--- src/rtl/jk_drive_sequencer.sv ---
// jk_drive_sequencer
//   Command driver for a JK flip-flop. SET/RESET/TOGGLE/HOLD commands are
//   queued in a small FIFO over a valid/ready handshake. Each command drives
//   J/K for max(CMD_LEN,1) cycles, then spends one check cycle with J=K=0
//   and pulses DONE.
//
//   Optional feature (macro JK_CHECK_EN): Q_FB is compared against the
//   predicted flip-flop state in the DONE cycle. A mismatch sets the sticky
//   ERR flag, which ERR_CLR clears (a new mismatch wins over a clear).
//   Without the macro, ERR is tied low and ERR_CLR/Q_FB are ignored.
//
// Ports
//   CLK        system clock, rising edge
//   RST_N      asynchronous active-low reset
//   CMD_VALID  command present
//   CMD_READY  FIFO not full (depends only on FIFO occupancy)
//   CMD_OP     00 HOLD, 01 RESET, 10 SET, 11 TOGGLE
//   CMD_LEN    drive length in cycles, 0 treated as 1
//   J, K       registered drive to the flip-flop
//   Q_FB       flip-flop output, synchronous to CLK
//   BUSY       FSM active or FIFO non-empty
//   DONE       one-cycle pulse per completed command
//   ERR        sticky mismatch flag
//   ERR_CLR    synchronous clear of ERR
module jk_drive_sequencer #(
    parameter int unsigned DEPTH = 4,
    parameter int unsigned LEN_W = 4
) (
    input  logic             CLK,
    input  logic             RST_N,
    input  logic             CMD_VALID,
    output logic             CMD_READY,
    input  logic [1:0]       CMD_OP,
    input  logic [LEN_W-1:0] CMD_LEN,
    output logic             J,
    output logic             K,
    input  logic             Q_FB,
    output logic             BUSY,
    output logic             DONE,
    output logic             ERR,
    input  logic             ERR_CLR
);

    localparam int unsigned AW = $clog2(DEPTH);

    typedef enum logic [1:0] {
        OP_HOLD   = 2'b00,
        OP_RESET  = 2'b01,
        OP_SET    = 2'b10,
        OP_TOGGLE = 2'b11
    } op_e;

    typedef enum logic [1:0] {
        ST_IDLE  = 2'd0,
        ST_DRIVE = 2'd1,
        ST_CHECK = 2'd2
    } state_e;

    // Command FIFO
    logic [1:0]       op_mem_q  [DEPTH];
    logic [LEN_W-1:0] len_mem_q [DEPTH];
    logic [AW:0]      wr_ptr_q, rd_ptr_q;
    logic             full, empty, push, pop;
    op_e              head_op;
    logic [LEN_W-1:0] head_len, len_eff;

    // Sequencer
    state_e           state_q, state_d;
    op_e              op_q, op_d;
    logic [LEN_W-1:0] cnt_q, cnt_d;
    logic             j_q, j_d, k_q, k_d, done_q, done_d;

    assign full      = (wr_ptr_q[AW] != rd_ptr_q[AW]) &&
                       (wr_ptr_q[AW-1:0] == rd_ptr_q[AW-1:0]);
    assign empty     = (wr_ptr_q == rd_ptr_q);
    assign CMD_READY = !full;
    assign push      = CMD_VALID && !full;
    assign pop       = (state_q == ST_IDLE) && !empty;
    assign head_op   = op_e'(op_mem_q[rd_ptr_q[AW-1:0]]);
    assign head_len  = len_mem_q[rd_ptr_q[AW-1:0]];
    assign len_eff   = (head_len == '0) ? LEN_W'(1) : head_len;

    always_ff @(posedge CLK) begin
        if (push) begin
            op_mem_q[wr_ptr_q[AW-1:0]]  <= CMD_OP;
            len_mem_q[wr_ptr_q[AW-1:0]] <= CMD_LEN;
        end
    end

    always_ff @(posedge CLK or negedge RST_N) begin
        if (!RST_N) begin
            wr_ptr_q <= '0;
            rd_ptr_q <= '0;
        end else begin
            if (push) wr_ptr_q <= wr_ptr_q + 1'b1;
            if (pop)  rd_ptr_q <= rd_ptr_q + 1'b1;
        end
    end

    always_comb begin
        state_d = state_q;
        op_d    = op_q;
        cnt_d   = cnt_q;
        j_d     = 1'b0;
        k_d     = 1'b0;
        done_d  = 1'b0;
        case (state_q)
            ST_IDLE: begin
                if (!empty) begin
                    op_d    = head_op;
                    cnt_d   = len_eff;
                    state_d = ST_DRIVE;
                end
            end
            ST_DRIVE: begin
                case (op_q)
                    OP_RESET:  begin j_d = 1'b0; k_d = 1'b1; end
                    OP_SET:    begin j_d = 1'b1; k_d = 1'b0; end
                    OP_TOGGLE: begin j_d = 1'b1; k_d = 1'b1; end
                    default:   begin j_d = 1'b0; k_d = 1'b0; end
                endcase
                cnt_d = cnt_q - 1'b1;
                if (cnt_q == LEN_W'(1)) state_d = ST_CHECK;
            end
            ST_CHECK: begin
                done_d  = 1'b1;
                state_d = ST_IDLE;
            end
            default: state_d = ST_IDLE;
        endcase
    end

    always_ff @(posedge CLK or negedge RST_N) begin
        if (!RST_N) begin
            state_q <= ST_IDLE;
            op_q    <= OP_HOLD;
            cnt_q   <= '0;
            j_q     <= 1'b0;
            k_q     <= 1'b0;
            done_q  <= 1'b0;
        end else begin
            state_q <= state_d;
            op_q    <= op_d;
            cnt_q   <= cnt_d;
            j_q     <= j_d;
            k_q     <= k_d;
            done_q  <= done_d;
        end
    end

    assign J    = j_q;
    assign K    = k_q;
    assign DONE = done_q;
    assign BUSY = (state_q != ST_IDLE) || !empty;

`ifdef JK_CHECK_EN
    logic q_pre_q, q_pre_d, len_lsb_q, len_lsb_d, err_q, err_d, exp_val;

    // J/K are registered, so the flip-flop has seen its last drive edge only
    // in the DONE cycle. The comparison is made there; op_q is still valid
    // because the next pop cannot happen before the following edge.
    always_comb begin
        q_pre_d   = q_pre_q;
        len_lsb_d = len_lsb_q;
        if (pop) begin
            q_pre_d   = Q_FB;
            len_lsb_d = len_eff[0];
        end
        exp_val = q_pre_q;
        case (op_q)
            OP_RESET:  exp_val = 1'b0;
            OP_SET:    exp_val = 1'b1;
            OP_TOGGLE: exp_val = q_pre_q ^ len_lsb_q;
            default:   exp_val = q_pre_q;
        endcase
        err_d = err_q;
        if (ERR_CLR) err_d = 1'b0;
        if (done_q && (Q_FB != exp_val)) err_d = 1'b1;
    end

    always_ff @(posedge CLK or negedge RST_N) begin
        if (!RST_N) begin
            q_pre_q   <= 1'b0;
            len_lsb_q <= 1'b0;
            err_q     <= 1'b0;
        end else begin
            q_pre_q   <= q_pre_d;
            len_lsb_q <= len_lsb_d;
            err_q     <= err_d;
        end
    end

    assign ERR = err_q;
`else
    logic unused_chk;
    assign unused_chk = ^{Q_FB, ERR_CLR};
    assign ERR        = 1'b0;
`endif

endmodule
--- config.mk ---
export PLATFORM = asap7
export DESIGN_NAME = jk_drive_sequencer
export DESIGN_NICKNAME = d
export VERILOG_FILES = /design/src/rtl/jk_drive_sequencer.sv
export SDC_FILE = /design/constraint.sdc
export NUM_CORES = 1
export LEC_CHECK = 0
export ABC_AREA = 1
export BUFFER_PORTS_ARGS = -buffer_cell BUFx2_ASAP7_75t_R
export CAP_MARGIN = 20
export CELL_PAD_IN_SITES_DETAIL_PLACEMENT = 0
export CELL_PAD_IN_SITES_GLOBAL_PLACEMENT = 1
export CORE_MARGIN = 1.5
export CORE_UTILIZATION = 50
export CORNER = BC
export DETAILED_ROUTE_END_ITERATION = 10
export GPL_TIMING_DRIVEN = 0
export HOLD_SLACK_MARGIN = 12.0
export PLACE_DENSITY_LB_ADDON = 0.1
export SLEW_MARGIN = 25
export SYNTH_ARGS = -nofsm -noshare
export SYNTH_HDL_FRONTEND = slang
export SYNTH_SLANG_ARGS = --single-unit
--- constraint.sdc ---
# times in ps, capacitances in fF
create_clock -name CLK -period 330 [get_ports CLK]
set_input_delay 33 -clock CLK [delete_from_list [all_inputs] [get_ports CLK]]
set_output_delay 33 -clock CLK [all_outputs]
set_load 5 [all_outputs]
==> results of run 1 <==
logic make-up (layout without fill, tap and decap cells):
group,Yosys count,count (layout),share of synthesized area [%]
XOR/XNOR,11,11,5.16
buffers and inverters,53,81,9.36
AO/OA/AOI/OAI,68,68,22.0
flip-flops,41,41,38.3
AND/OR/NAND/NOR,82,82,24.9
other,2,18,0.249
metrics by stage:
| step | setup slack, ps | hold slack, ps |
|---|---|---|
| 3_3_place_gp | 141 | 39.5 |
| 2_1_floorplan | 152 | 16.1 |
| 4_1_cts | 109 | 12.5 |
| 3_5_place_dp | 140 | 39.8 |
| 6_report | 111 | 17.2 |
| 5_1_grt | 101 | 16.6 |
sequential cells by signal (all words and copies together), names as in the netlist:
signal	count
op_mem_q	8
op_q	2
wr_ptr_q	3
rd_ptr_q	3
DONE	1
state_q	2
K	1
len_mem_q	16
J	1
cnt_q	4
cells in the mapped netlist (all sizes together):
master	number	area, um^2
DFFHQN	24	7.00
OA21	2	0.204
NOR3	1	0.160
DFFASRHQN	17	6.44
XOR2	8	1.31
OAI22	2	0.292
TIELO	1	0.0437
OR4	1	0.102
AND2	5	0.437
BUF	12	1.46
OA22	1	0.146
NAND3	13	2.08
OAI21	36	4.20
AOI211	1	0.175
AND3	1	0.0875
AOI21	7	0.816
XNOR2	3	0.496
TIEHI	1	0.0437
AOI22	3	0.437
AO22	1	0.131
NAND2	38	3.73
AO21	15	1.31
INV	41	1.82
NOR2	23	2.13
critical path, cell delays in order (launching register included):
cell and delay (ps):
DFFASRHQNx1 45, BUFx6f 18, XNOR2x2 27, NAND2x1 12, NOR2x1 14, NAND2x1 9, BUFx2 20
timing repair:
| action | in CTS | in global routing |
|---|---|---|
| hold buffers | 7 | 1 |
| hold endpoints to repair | 33 | 1 |
| setup endpoints to repair | 0 | 0 |
power by group through the flow:
stage	combinational, mW	sequential (mW)	clock (mW)
after floorplan	0.735	0.400	0
after global placement	0.805	0.404	0
after detailed placement	0.810	0.405	0
after CTS	0.814	0.397	0.0832
after global routing	0.848	0.403	0.0876
final	0.806	0.396	0.0812
layer usage:
layer / vias up / global-route usage (%) / wire, um
M7: - / 0 / 0
M6: 0 / 0 / 0
M5: 0 / 1.41 / 9
M4: 9 / 1.71 / 30
M3: 45 / 11.1 / 266
M2: 1136 / 13.2 / 233
M1: 874 / - / -
worst min path at each step:
stage / startpoint / endpoint / slack (ps) / cells after the start
floorplan: RST_N / DONE / 16 / 0
CTS: CMD_LEN[1] / len_mem_q[1][1] / 12 / 3
global route: RST_N / cnt_q[2] / 17 / 3
global placement: RST_N / cnt_q[3] / 40 / 1
finish: RST_N / cnt_q[3] / 17 / 3
detailed placement: RST_N / cnt_q[2] / 40 / 1
area by class of cell:
type                            count  area, um^2  share of cell area (%)
Buffer                             12        1.46                    3.69
Clock buffer                        5       0.365                   0.923
Clock inverter                      2       0.102                   0.258
Inverter                           41        1.82                    4.61
Multi-Input combinational cell    161        18.3                    46.2
Sequential cell                    41        13.4                    34.0
Tap cell                           60        1.75                    4.43
Tie cell                           18       0.787                    1.99
Timing Repair Buffer               21        1.53                    3.87
==> reports/summary.txt, run 1 <==
status = completed
Finished Layout Cells = 361
P_leak = 20.9 nW
startpoint types = flip-flop
Initial Util = 52.1%
logic gate share of total power = 62.8%
Worst Setup SP = rd_ptr_q[1]
Pint = 0.683 mW
Net Switching = 0.600 mW
number of nets in the layout = 312
# setup viols final = 0
Via density = 5.72
TritonCTS clock tree = built
Overflow after GRT = 0
IO Port Bufs = 13
Placement Cell Area = 38.5 um^2
HP Class = input pin to asynchronous set/reset pin
Die ar. = 129 um^2
ANT nets after route = 0
Yosys reg bits = 41
Core ar. = 67.4 um^2
Reg clk slew, reported paths = 27 ps
PwrDens = 32500 nW/um^2
cells after synthesis = 257
worst-path fanout max = 9
Slew Viols, Final = 0
Worst setup EP type = primary output
Total Power = 1.28 mW
1st-iter DRT viols = 12
Slew headroom = 82.2%
Sequential Power Share = 30.9%
I/O pin total = 17
area added between synthesis and finish = 12.7%
commonest non-fill, non-tap cell in the layout = INVx1
layout cell share with drive strength beyond 1 = 21.9%
total number of vias = 2064
reg2reg start = rd_ptr_q[2]
Final Hold Viols = 0
wire length per cell = 1.49 um
Clock Tree Buf Depth = 2
Clk pwr share = 6.3%
setup tns final = 0 ps
final WL = 539 um
Worst Setup EP = BUSY
first-pass GRT wire length = 912 um
total track usage = 5.65%
sw frac = 46.8%
commonest non-fill, non-tap cells in the layout = 40 x INVx1, 36 x OAI21x1, 31 x NAND2x1
final instance area = 39.5 um^2
final critical-path share of the clock period = 66.3%
H-tree Lvls = 2
Synth cell types = 32
reg-to-reg slack, setup = 140 ps
Max VDD drop = 4.57 mV
Sink Count = 41
worst flop-to-flop path endpoint = rd_ptr_q[2]
Synth Cell Area = 35.1 um^2
router iterations before antenna repair = 2
Chip Width = 11.4 um
fillers = 392
post-cts sizing count = 0
vias in the first global route = 1897
CTS root buffer = BUFx2
largest net degree at the start of global routing = 18
Worst Max-Slew Pin Slew = 56.9 ps
WP data required = 297 ps
Cells after DPL = 346
post-layout minimum cycle time = 219 ps
Arrival @ worst endpoint = 186 ps
Final Util = 58.7%
Die H = 11.4 um
critical path type = flip-flop to primary output
number of diodes = 0
Final Skew = 4.08 ps
dpl hpwl = 433 um
unrepaired setup endpoints after global routing = false
CTS Buf Count = 5
syn_area_per_cell = 0.136 um^2
f_max = 4570 MHz
# Post-CTS Setup Buffers = 0
GPL Wtd Cong = 0.512
max cap viols = 0
DR DRC count = 0
site row count = 30
R2R depth = 6
Clock Latency Late Sink = 39 ps
Synthesis Warnings = 1
register area share after synthesis = 38.3%
No activity file was read; power rests on OpenSTA's default activity.
==> run 2, diff against run 1 <==
Settings changed: CORE_UTILIZATION 50 to 49.
Clock period 330 ps to 210 ps, I/O delays scaled along.
==> run 2 against run 1 <==
Net effect:
- highest routed layer unchanged
- design area increased by 4.4%
- first-iteration DRC count increased to 3.8 times the previous value
- combinational power increased by 63%
- cell count increased by 4.2%
- sequential power increased by 57%
- setup slack got worse by 100 ps
==> reports/summary.txt, run 2 (same netlist as run 1, synthesis figures left out) <==
Clock Tree Buf Depth = 2 (unchanged)
final WL = 540 um (+0.19%)
Via density = 5.52 (-3.4%)
Sink Count = 41 (unchanged)
post-layout minimum cycle time = 201 ps
wire length per cell = 1.44 um (-3.8%)
total number of vias = 2077 (+0.63%)
Slew headroom = 82.9% (+0.64 points)
worst-path cell chain = BUFx6f -> XNOR2x2 -> NAND2x2 -> NOR2x1 -> NAND2x1 -> BUFx3
final critical-path share of the clock period = 95.8%
Arrival @ worst endpoint = 180 ps (-6 ps)
worst-path fanout max = 8 (-1)
WP data required = 189 ps (-108 ps)
P_leak = 22.4 nW (+7.2%)
PwrDens = 52100 nW/um^2 (+60%)
Worst path slowest cell = DFFASRHQNx1
crit-path leading delay family = flip-flops
H-tree Lvls = 2 (unchanged)
GPL Wtd Cong = 0.525 (+2.5%)
1st-iter DRT viols = 45 (+33)
Reg clk slew, reported paths = 29 ps (+2 ps)
reg-to-reg slack, setup = 13 ps (-127 ps)
Final Hold Viols = 0 (unchanged)
Initial Util = 51.4% (-0.67 points)
Final Skew = 5.15 ps (+1.06 ps)
dpl hpwl = 432 um (-0.23%)
HP Class = input pin to asynchronous set/reset pin
IO Port Bufs = 13 (unchanged)
Slew Viols, Final = 0 (unchanged)
Clock Latency Late Sink = 41 ps (+2 ps)
Worst setup EP type = primary output
max reg flops = 16 (unchanged)
ANT nets after route = 0 (unchanged)
commonest non-fill, non-tap cells in the layout = 39 x INVx1, 38 x BUFx2, 36 x OAI21x1
commonest non-fill, non-tap cell in the layout = INVx1
Die H = 11.5 um (+0.75%)
router iterations before antenna repair = 5 (+3)
TritonCTS clock tree = built
DR DRC count = 0 (unchanged)
status = completed
CTS root buffer = BUFx2
unrepaired setup endpoints after global routing = false
number of diodes = 0 (unchanged)
f_max = 4970 MHz
Total Power = 2.15 mW (+67%)
Cells after DPL = 346 (unchanged)
Worst Max-Slew Pin Slew = 54.8 ps (-2.05 ps)
number of nets in the layout = 326 (+4.5%)
startpoint types = flip-flop
# setup viols final = 0 (unchanged)
largest net degree at the start of global routing = 18 (unchanged)
setup tns final = 0 ps (unchanged)
Overflow after GRT = 0 (unchanged)
max cap viols = 0 (unchanged)
total track usage = 5.31% (-0.34 points)
vias in the first global route = 1961 (+3.4%)
wire length on M3 = 270 um (+1.5%)
CP bufs+invs = 2 (unchanged)
CTS Buf Count = 5 (unchanged)
Die ar. = 131 um^2 (+1.5%)
reg2reg start = wr_ptr_q[0]
M4 WL = 27 um (-10%)
layout cell share with drive strength beyond 1 = 26.3% (+4.3 points)
first-pass GRT wire length = 927 um (+1.6%)
I/O pin total = 17 (unchanged)
Final Util = 60.5% (+1.8 points)
slowest stage delay, CP = 46 ps (about the same)
site row count = 30 (unchanged)
critical path type = flip-flop to primary output
worst flop-to-flop path endpoint = len_mem_q[2][3]
Chip Width = 11.5 um (+0.75%)
Core ar. = 68.2 um^2 (+1.3%)
Finished Layout Cells = 376 (+4.2%)
M2 wire length = 233 um (unchanged)
area added between synthesis and finish = 17.7%
Max VDD drop = 8.31 mV (+82%)
R2R depth = 9 (+3)
-- run 2: changes by cell type in the layout (fill, tap and decap cells not counted) --
cell / delta
BUFx2: +8
BUFx24: +1
BUFx3: +5
BUFx4f: +1
BUFx6f: +1
INVx1: -1
INVx2: -1
INVx3: +1
NAND2x1: -1
NAND2x2: +1
-- run 2: worst max path at each step --
stage / endpoint / cells past startpoint / startpoint / slack, ps
floorplan: len_mem_q[0][0] / 8 / rd_ptr_q[1] / 32
global placement: op_mem_q[2][1] / 8 / rd_ptr_q[1] / 21
detailed placement: rd_ptr_q[2] / 6 / rd_ptr_q[2] / 20
CTS: BUSY / 6 / wr_ptr_q[0] / 2
global route: BUSY / 6 / wr_ptr_q[1] / 0.6
finish: BUSY / 6 / wr_ptr_q[1] / 9
-- run 2: tightest hold or removal path, delay by kind of cell --
kind	cells	cell delay, ps
buf+inv	4	61
-- run 2: final cells by class --
| class | instances | area [um^2] |
|---|---|---|
| sequential | 41 | 13.4 |
| inverter | 41 | 1.82 |
| clock buffer | 7 | 0.919 |
| multi-input combinational | 161 | 18.3 |
| tap | 60 | 1.75 |
| tie | 18 | 0.787 |
| clock inverter | 1 | 0.0729 |
| buffer | 12 | 1.46 |
| timing repair buffer | 35 | 2.70 |
| fill | 404 | 27.0 |
-- run 2: routing by layer --
layer | GRT usage [%] | vias to the layer above | share of wire, %
M1 | - | 900 | -
M2 | 12.2 | 1130 | 43
M7 | 0 | - | 0
M6 | 0 | 0 | 0
M5 | 1.26 | 0 | 1.7
M4 | 1.58 | 9 | 5.0
M3 | 10.7 | 38 | 50
-- run 2: report_power, final --
| part | total (mW) | internal [mW] | switching, mW |
|---|---|---|---|
| clock | 0.213 | 0.110 | 0.104 |
| combinational | 1.31 | 0.534 | 0.778 |
| sequential | 0.623 | 0.539 | 0.0847 |
-- run 2: through the flow --
| stage | hold WS [ps] | cell area, um^2 | worst slack [ps] |
|---|---|---|---|
| after global placement | 27.6 | 38.5 | 21.1 |
| after global routing | 15.9 | 41.3 | 0.637 |
| after detailed placement | 27.7 | 38.5 | 20.3 |
| final | 15.1 | 41.3 | 8.86 |
| after floorplan | 4.10 | 35.8 | 32.0 |
| after CTS | 16.2 | 40.8 | 2.08 |
-- run 2: timing repair --
item | 4_1_cts | 5_1_grt
resized for setup | 0 | 2
hold buffers | 17 | 0
endpoints found under the hold margin | 42 | 0
setup buffers | 1 | 4
endpoints found under the setup margin | 1 | 1
cloned | 0 | 0
==> run 3, diff against run 2 <==
Settings changed: CORE_UTILIZATION 49 to 50.
Clock period 210 ps to 260 ps, I/O delays scaled along.
==> run 3 against run 2 <==
Net effect:
- register-to-register slack improved by 57 ps
- sequential power fell by 19%
- power fell by 24%
- non-clock buffer count fell by 12
- critical path type unchanged
- critical endpoint unchanged
==> reports/summary.txt, run 3 (same netlist as run 1, synthesis figures left out) <==
Clk pwr share = 6.3% (-3.6 points)
Clock Tree Buf Depth = 2 (unchanged)
ANT nets after route = 0 (unchanged)
Sink Count = 41 (unchanged)
Clock Latency Late Sink = 40 ps (-2 ps)
1st-iter DRT viols = 11 (-76%)
Arrival @ worst endpoint = 186 ps (+6 ps)
IO Port Bufs = 13 (unchanged)
first-pass GRT wire length = 921 um (-0.65%)
pre-CTS WS = 70.2 ps (+49.8 ps)
Die ar. = 129 um^2 (-1.5%)
Max VDD drop = 5.80 mV (-30%)
Reg clk slew, reported paths = 26 ps (-3 ps)
Slew headroom = 82.2% (-0.67 points)
PwrDens = 41100 nW/um^2 (-21%)
Worst Setup Slack, final = 48.0 ps (+39.2 ps)
Core ar. = 67.4 um^2 (-1.3%)
I/O pin total = 17 (unchanged)
largest net degree at the start of global routing = 18 (unchanged)
CTS Buf Count = 5 (unchanged)
critical path type = flip-flop to primary output
P_leak = 21.0 nW (-6.3%)
Final Skew = 4.12 ps (-1.02 ps)
router iterations before antenna repair = 2 (-3)
sw frac = 46.8% (+1.8 points)
f_max = 4720 MHz
CTS root buffer = BUFx2
number of nets in the layout = 314 (-3.7%)
Chip Width = 11.4 um (-0.74%)
Placement Cell Area = 38.5 um^2 (unchanged)
Slew Viols, Final = 0 (unchanged)
Overflow after GRT = 0 (unchanged)
HP Class = input pin to flip-flop
total track usage = 5.69% (+0.38 points)
DR DRC count = 0 (unchanged)
logic gate share of total power = 62.8% (+1.7 points)
final instance area = 39.7 um^2 (-3.9%)
WP data required = 234 ps (+45 ps)
Hold Slack = 17.1 ps (+1.99 ps)
dpl hpwl = 433 um (+0.23%)
Initial Util = 52.1% (+0.67 points)
site row count = 30 (unchanged)
post-cts sizing count = 0 (unchanged)
vias in the first global route = 1917 (-2.2%)
Die H = 11.4 um (-0.74%)
status = completed
wire length per cell = 1.49 um (+4.0%)
commonest non-fill, non-tap cells in the layout = 40 x INVx1, 36 x OAI21x1, 32 x BUFx2
Worst setup EP type = primary output
Worst Hold Depth = 4
Sequential Power Share = 30.9% (+1.9 points)
Final Hold Viols = 0 (unchanged)
worst-path fanout max = 9 (+1)
Pint = 0.867 mW (-27%)
Worst Max-Slew Pin Slew = 57.0 ps (+2.14 ps)
Net Switching = 0.762 mW (-21%)
number of diodes = 0 (unchanged)
post-layout minimum cycle time = 212 ps
setup tns final = 0 ps (unchanged)
GPL Wtd Cong = 0.512 (-2.4%)
commonest non-fill, non-tap cell in the layout = INVx1
final critical-path share of the clock period = 81.5%
unrepaired setup endpoints after global routing = false
max reg flops = 16 (unchanged)
# setup viols final = 0 (unchanged)
H-tree Lvls = 2 (unchanged)
TritonCTS clock tree = built
Via density = 5.72 (+3.6%)
Total Power = 1.63 mW (-24%)
max cap viols = 0 (unchanged)
layout cell share with drive strength beyond 1 = 22.4% (-3.8 points)
R2R depth = 6 (-3)
startpoint types = flip-flop
final WL = 542 um (+0.37%)
area added between synthesis and finish = 13.1%
total number of vias = 2077 (unchanged)
==> run 3: critical path, stage by stage (launching register included) <==
cell and delay, ps:
DFFASRHQNx1 45, BUFx6f 18, XNOR2x2 27, NAND2x1 12, NOR2x1 14, NAND2x1 9, BUFx2 20
==> run 3: final timing paths <==
path                             start               to  slack [ps]
min reg2reg                    op_q[0]                K          38
max                        rd_ptr_q[1]             BUSY          48
min                         CMD_LEN[0]  len_mem_q[2][0]          17
max reg2reg                rd_ptr_q[2]      rd_ptr_q[2]          70
max in group asynchronous        RST_N      wr_ptr_q[0]         220
min in group asynchronous        RST_N         cnt_q[3]          22
==> run 3: final cells by class <==
| cell class | count | area [um^2] |
|---|---|---|
| flip-flops and latches | 41 | 13.4 |
| plain buffers | 12 | 1.46 |
| fillers | 392 | 27.7 |
| inverters | 41 | 1.82 |
| clock buffers | 5 | 0.365 |
| clock inverters | 2 | 0.102 |
| multi-input cells | 161 | 18.3 |
| repair buffers | 23 | 1.68 |
| tie cells | 18 | 0.787 |
| well taps | 60 | 1.75 |
==> run 3: through the flow <==
stage / cells / util (%)
finish: 363 / 58.9
global route: 363 / 58.9
CTS: 363 / 58.9
detailed placement: 346 / 57.1
global placement: 346 / 57.1
floorplan: 273 / -
==> run 3: power groups by stage <==
stage / clock [mW] / sequential (mW) / combinational (mW)
detailed placement: 0 / 0.514 / 1.03
global placement: 0 / 0.513 / 1.02
finish: 0.103 / 0.503 / 1.02
global route: 0.111 / 0.512 / 1.08
floorplan: 0 / 0.508 / 0.932
CTS: 0.106 / 0.504 / 1.03
==> run 3: repair_timing <==
item | 4_1_cts | 5_1_grt
hold endpoints to repair | 42 | 0
hold buffers | 10 | 0
setup buffers | 0 | 0
==> run 3: metal layers <==
metal	part of all wire, %	routed length [um]	global-route usage [%]	vias to the layer above
M3	49	268	11.3	48
M7	0	0	0	-
M1	-	-	-	878
M6	0	0	0	0
M5	1.7	9	1.41	0
M2	43	234	13.3	1142
M4	5.4	29	1.68	9
